**src/rtl/fib_rec.sv**
```systemverilog
// rtl/fib_rec.sv - BCD to seven-segment decoder with Fibonacci flag and input monitor
// Optional hex glyphs for codes 10..15 when FIB_REC_HEX_EN is defined.
module fib_rec #(
   parameter int ERR_CNT_W = 8
) (
   input  logic                 clk,
   input  logic                 reset,
   input  logic [3:0]           BCD_in,
   output logic [6:0]           sevenSeg,
   output logic                 is_fib,
   output logic                 invalid,
   output logic [3:0]           last_valid,
   output logic [ERR_CNT_W-1:0] err_count
);

   logic [3:0]           last_valid_q, last_valid_d;
   logic [ERR_CNT_W-1:0] err_count_q, err_count_d;

   // Segment order {a,b,c,d,e,f,g}, active-high.
   always_comb begin
      sevenSeg = 7'b0000000;
      case (BCD_in)
         4'd0:    sevenSeg = 7'b1111110;
         4'd1:    sevenSeg = 7'b0110000;
         4'd2:    sevenSeg = 7'b1101101;
         4'd3:    sevenSeg = 7'b1111001;
         4'd4:    sevenSeg = 7'b0110011;
         4'd5:    sevenSeg = 7'b1011011;
         4'd6:    sevenSeg = 7'b1011111;
         4'd7:    sevenSeg = 7'b1110000;
         4'd8:    sevenSeg = 7'b1111111;
         4'd9:    sevenSeg = 7'b1111011;
`ifdef FIB_REC_HEX_EN
         4'd10:   sevenSeg = 7'b1110111;
         4'd11:   sevenSeg = 7'b0011111;
         4'd12:   sevenSeg = 7'b1001110;
         4'd13:   sevenSeg = 7'b0111101;
         4'd14:   sevenSeg = 7'b1001111;
         4'd15:   sevenSeg = 7'b1000111;
`endif
         default: sevenSeg = 7'b0000000;
      endcase
   end

   always_comb begin
      is_fib = 1'b0;
      case (BCD_in)
         4'd0, 4'd1, 4'd2, 4'd3, 4'd5, 4'd8: is_fib = 1'b1;
         default:                            is_fib = 1'b0;
      endcase
   end

   assign invalid = (BCD_in > 4'd9);

   // Counter saturates at all-ones so a stuck input never wraps back to a small count.
   always_comb begin
      last_valid_d = last_valid_q;
      err_count_d  = err_count_q;
      if (!invalid) begin
         last_valid_d = BCD_in;
      end else if (err_count_q != {ERR_CNT_W{1'b1}}) begin
         err_count_d = err_count_q + ERR_CNT_W'(1);
      end
   end

   always_ff @(posedge clk) begin
      if (!reset) begin
         last_valid_q <= 4'd0;
         err_count_q  <= '0;
      end else begin
         last_valid_q <= last_valid_d;
         err_count_q  <= err_count_d;
      end
   end

   assign last_valid = last_valid_q;
   assign err_count  = err_count_q;

endmodule

```
**config.mk**
```make
export PLATFORM = asap7
export DESIGN_NAME = fib_rec
export DESIGN_NICKNAME = d
export VERILOG_FILES = /design/src/rtl/fib_rec.sv
export SDC_FILE = /design/constraint.sdc
export NUM_CORES = 1
export LEC_CHECK = 0
export ABC_AREA = 1
export BUFFER_PORTS_ARGS = -buffer_cell BUFx2_ASAP7_75t_R
export CORE_UTILIZATION = 44
export CORNER = WC
export CTS_CLUSTER_DIAMETER = 40
export DETAILED_ROUTE_END_ITERATION = 8
export GPL_TIMING_DRIVEN = 0
export PLACE_DENSITY_LB_ADDON = 0.12
export SETUP_SLACK_MARGIN = 15.0
export SLEW_MARGIN = 20
export SYNTH_ARGS = -nofsm -noshare
export SYNTH_HDL_FRONTEND = slang
export SYNTH_SLANG_ARGS = --single-unit
```
**constraint.sdc**
```tcl
# times in ps, capacitances in fF
create_clock -name clk -period 690 [get_ports clk]
set_clock_uncertainty 10 [all_clocks]
set_input_delay 138 -clock clk [delete_from_list [all_inputs] [get_ports clk]]
set_output_delay 138 -clock clk [all_outputs]
set_load 0.5 [all_outputs]
```
=== Word level (Yosys, flattened, before mapping) ===
Memories as Yosys holds them, arrays and structs flattened.
Index checks and enable logic that the tools add are counted.

* Input port bits: 6
* Memory bits (read-only): 112
* Logic and storage cells: 15
* Register bits: 12
* Memories kept: 1

* Magnitude comparators: 1
* Equal/unequal tests: 6
* Reduce and logical (&&, ||, !) cells: 3
* Add/sub/neg operators: 1
* Muxes and demuxes: 1

{| class="wikitable"
|+ Memories
! name !! depth !! width !! read ports !! clocked after memory_dff !! wr ports !! line !! RTL
|-
| (no name shown) || 16 || 7 || 1 || 0 || 0 || 22 || <nowiki>case (BCD_in)</nowiki>
|}

{| class="wikitable"
|+ Operators by type and width
! cell !! number
|-
| 8-bit by 1-bit adder with 8-bit output, second input constant || 1
|-
| 4-bit by 2-bit equality test with 1-bit output, second input constant || 2
|-
| 8-bit inequality test, second input constant || 1
|-
| 6-bit OR reduction || 1
|-
| 4-bit by 1-bit equality test with 1-bit output, second input constant || 1
|-
| 4-bit by 3-bit equality test with 1-bit output, second input constant || 1
|-
| 4-bit equality test, second input constant || 1
|-
| 4-bit greater-than comparator, second input constant || 1
|-
| 4-bit zero test || 1
|-
| 2-bit AND reduction || 1
|-
| 1-bit two-way mux || 1
|}

=== Logic depth before layout (Yosys ltp) ===
* Word-level depth: 3
* Depth in mapped cells: 6
* Gate-level depth less buffers: 6

=== Worst setup path after synthesis ===
No wires, ideal clock.

* Kind: input to output
* From: input port BCD_in[1]
* To: output port sevenSeg[4]
* Arrival: 265.0 ps
* Path slack: 277.0 ps
* Data required time: 542.0 ps
* Buffers on the path: 1
* Stages: 5
* Cell sequence: NOR2x2 -> NOR2x2 -> BUFx6f -> AO21x1 -> INVx1

* Cells in the longest elaborated chain, start to end: 1

{| class="wikitable"
|+ Ends and longest elaborated chain
! item !! line !! RTL
|-
| start: declaration || 8 || <nowiki>input logic [3:0] BCD_in,</nowiki>
|-
| memory 16 x 7 bit || -- ||
|-
| end: declaration || 9 || <nowiki>output logic [6:0] sevenSeg,</nowiki>
|}

No other way between the ends.

=== Worst setup path in the final report ===
* From: input port BCD_in[1]
* To: output port sevenSeg[0]

Same word-level chain as after synthesis.

==> metrics.md <==
| Metric | Value |
|---|---|
| Worst Setup Path Type | `input port to output port` |
| FF-to-FF setup slack | `about 340 ps` |
| Inserted Diodes | `0` |
| Global-route wire length before repair | `364 µm` |
| Pre-CTS setup slack | `~190 ps` |
| CTS max path bufs | `2` |
| Synth async-reset ratio | `0` |
| Crit Reg-Reg Endpoint | `err_count[1]` |
| DP HPWL | `approximately 170 µm` |
| Post-synth top flop | `DFFHQNx1` |
| PD cells | `around 2300 nW/µm²` |
| Skew-Pair Late Insertion Delay | `59 ps` |
| Share of cells above drive strength 1 | `0.402` |
| Yosys cell types | `22` |
| Hold path start | `err_count[7]` |
| Critical Path RT | `about 540 ps` |
| Via density | `slightly above 5` |
| Hold path cells | `1` |
| Tot Pwr | `34.3 µW` |
| Worst Hold Path EP | `err_count[7]` |
| Post-layout instance area | `approximately 15 µm²` |
| Comb power frac | `0.248` |
| Synth area leaders | `DFFHQNx1 29%, NOR2x1 8.8%, AOI21x1 7.8%` |
| XOR/XNOR Fraction of Synth Area | `0.0268` |
| Total GRT Usage | `0.0555` |
| Placed inst area | `~15 µm²` |
| Post-CTS Setup Inserts | `0` |
| Worst path arrival time | `354 ps` |
| Setup-failing EPs final | `0` |
| Cell taking the most area after synthesis | `DFFHQNx1` |
| Post-Route WL | `roughly 200 µm` |
| M3 Routed Length | `between 80 and 90 µm` |
| Drt first-iter violations | `19` |
| Detailed-route via count | `873` |
| Int Power | `~24 µW` |
| TritonCTS clock tree | `built` |
| Compound-gate portion of the synthesized area | `0.261` |
| Net count, final | `140` |
| Crit-path slowest cell | `OA21x2` |
| Synthesized area | `roughly 12 µm²` |
| Layout area overhead | `26.3%` |
| Sw Share | `0.284` |
| Static leakage | `roughly 0.17 µW` |
| Site row count | `19` |
| Max incr delay on CP | `50 ps` |
| Root Driver | `BUFx2` |
| Vias in the first global route | `about 900` |
| Status | `finished, final reports clean` |
| Top cell type's share of synthesized area | `0.292` |
| Most frequent cells in the layout | `30 x BUFx2, 21 x INVx1, 12 x NOR2x1, 12 x DFFHQNx1` |
| NetSw | `around 9.7 µW` |
| Final Wtd Congestion | `slightly below 0.5` |
| Crit path launch | `BCD_in[1]` |
| Die X | `between 7 and 8 µm` |
| Syn Inst Count | `about 100` |
| Slew Limit Fails | `0` |
| Final setup TNS | `0 ps` |
| R2r startpoint | `err_count[4]` |
| Worst setup margin | `between 150 and 200 ps` |
| #FFs+latches synth | `12` |
| CTS clk-pin slew, worst paths | `between 30 and 40 ps` |
| TritonCTS buffer count | `3` |
| Input/output buffers | `25` |
| Cts repair resizes | `0` |
| Hold buffers post-CTS | `0` |
| Final Hold Vio Count | `0` |
| Initial Utilization | `0.450` |
| Critical path, cell by cell | `BUFx2, INVx1, OA21x2, AO21x1, AO21x1, BUFx2` |
| M2 wire length | `84 µm` |
| RSZ-0062 raised after global routing | `false` |
| Seq/Total Area, Yosys | `0.292` |
| Most common cell after layout, fill and taps aside | `BUFx2` |
| Worst-margin pin slew | `just over 100 ps` |
| Rel. slew slack | `0.680` |
| GR Overflow Total | `0` |
| Avg WL per Cell | `approximately 1.2 µm` |
| Final Cycle Share | `0.727` |
| DRT Pass-1 Iters | `2` |
| Sequential share of power | `0.501` |
| Worst Reg2Reg Path Length in Cells | `6` |
| # Max-Cap Violations | `0` |
| F_max | `roughly 2000 MHz` |
| Final ANT Viol Nets | `0` |
| Syn. warnings | `1` |
| Simple-gate share of the synthesized area | `0.309` |
| M4 WL | `approximately 19 µm` |
| Avg Inst Size Synth | `between 0.1 and 0.15 µm²` |
| Post-route minimum period | `502 ps` |
| Die Y | `between 7 and 8 µm` |
| Clock Power Share | `0.251` |
| Adder and majority gate portion of the synthesized area | `0` |
| Final Util | `0.569` |
| H-Tree Depth | `1` |
| Boundary pin count | `27` |
| Die ar. | `roughly 52 µm²` |
| CTS Sinks | `12` |
| Post-Synthesis Net Count | `110` |
| Core Area | `between 20 and 30 µm²` |
| Largest net degree at the start of global routing | `11` |
| DRC violations left | `0` |
| Highest routed metal layer | `M5` |
| Maximum VDD drop | `approximately 0.0011 V` |
| Largest family of logic cells by synthesized area | `simple AND/OR/NAND/NOR gates` |
| CP Max Fanout | `5` |
| Hold Path Class | `flip-flop to flip-flop` |
| Crit path capture type | `output port` |
| CP Launch Type | `input port` |
routing by layer:
metal  vias to the layer above  track usage
M5                           0       0.0360
M6                           0            0
M4                          19       0.0279
M2                         437        0.126
M7                           -            0
M3                          38       0.0881
M1                         379            -
flip-flops by register name, summed over array words and instances, names as in the netlist:
name / count
err_count: 8
last_valid: 4
worst max path at each step:
stage,to,slack (ps),cells after the start
2_1_floorplan,sevenSeg[4],277,5
3_5_place_dp,sevenSeg[0],189,6
6_report,sevenSeg[0],188,6
5_1_grt,sevenSeg[0],178,6
3_3_place_gp,sevenSeg[0],187,6
4_1_cts,sevenSeg[0],188,6
power groups by stage:
stage	Sequential [µW]	Clock, µW	Combinational, µW
after floorplan	17.8	0	5.62
after global placement	17.8	0	8.59
after detailed placement	17.8	0	8.61
after CTS	17.2	8.82	8.63
after global routing	17.2	9.56	9.05
final	17.2	8.61	8.50
critical path, delay by kind of cell:
kind                   cells  cell delay (ps)
AOI/OAI and AO/OA          3              118
buffers and inverters      3               97
cell families (layout without fill, tap and decap cells):
| family | after synthesis | in the layout |
|---|---|---|
| simple gates | 35 | 35 |
| buf+inv | 26 | 54 |
| compound gates | 29 | 29 |
| flops | 12 | 12 |
| xor+xnor | 2 | 2 |
metrics by stage:
step / cells / hold slack, ps
finish: 170 / 75.6
global route: 170 / 79.9
CTS: 170 / 77.0
detailed placement: 167 / 77.0
global placement: 167 / 76.1
floorplan: 104 / 73.1
cell type report:
cell class                      instances  area [µm²]
Timing Repair Buffer                   25        1.82
Tap cell                               38        1.11
Fill cell                             154        11.5
Sequential cell                        12        3.50
Buffer                                  3       0.292
Clock buffer                            3       0.219
Multi-Input combinational cell         66        7.14
Inverter                               23        1.04
cell usage after synthesis (2+ instances only):
library cell,n
INVx1,21
DFFHQNx1,12
NOR2x1,12
AOI21x1,8
NAND2x1,8
AO21x1,7
OA21x2,7
AND2x2,4
NOR2x2,4
OAI21x1,4
BUFx2,2
INVx2,2
NAND2x2,2
NAND3x1,2
NOR3x1,2
Power figures use the tool's default switching activity.
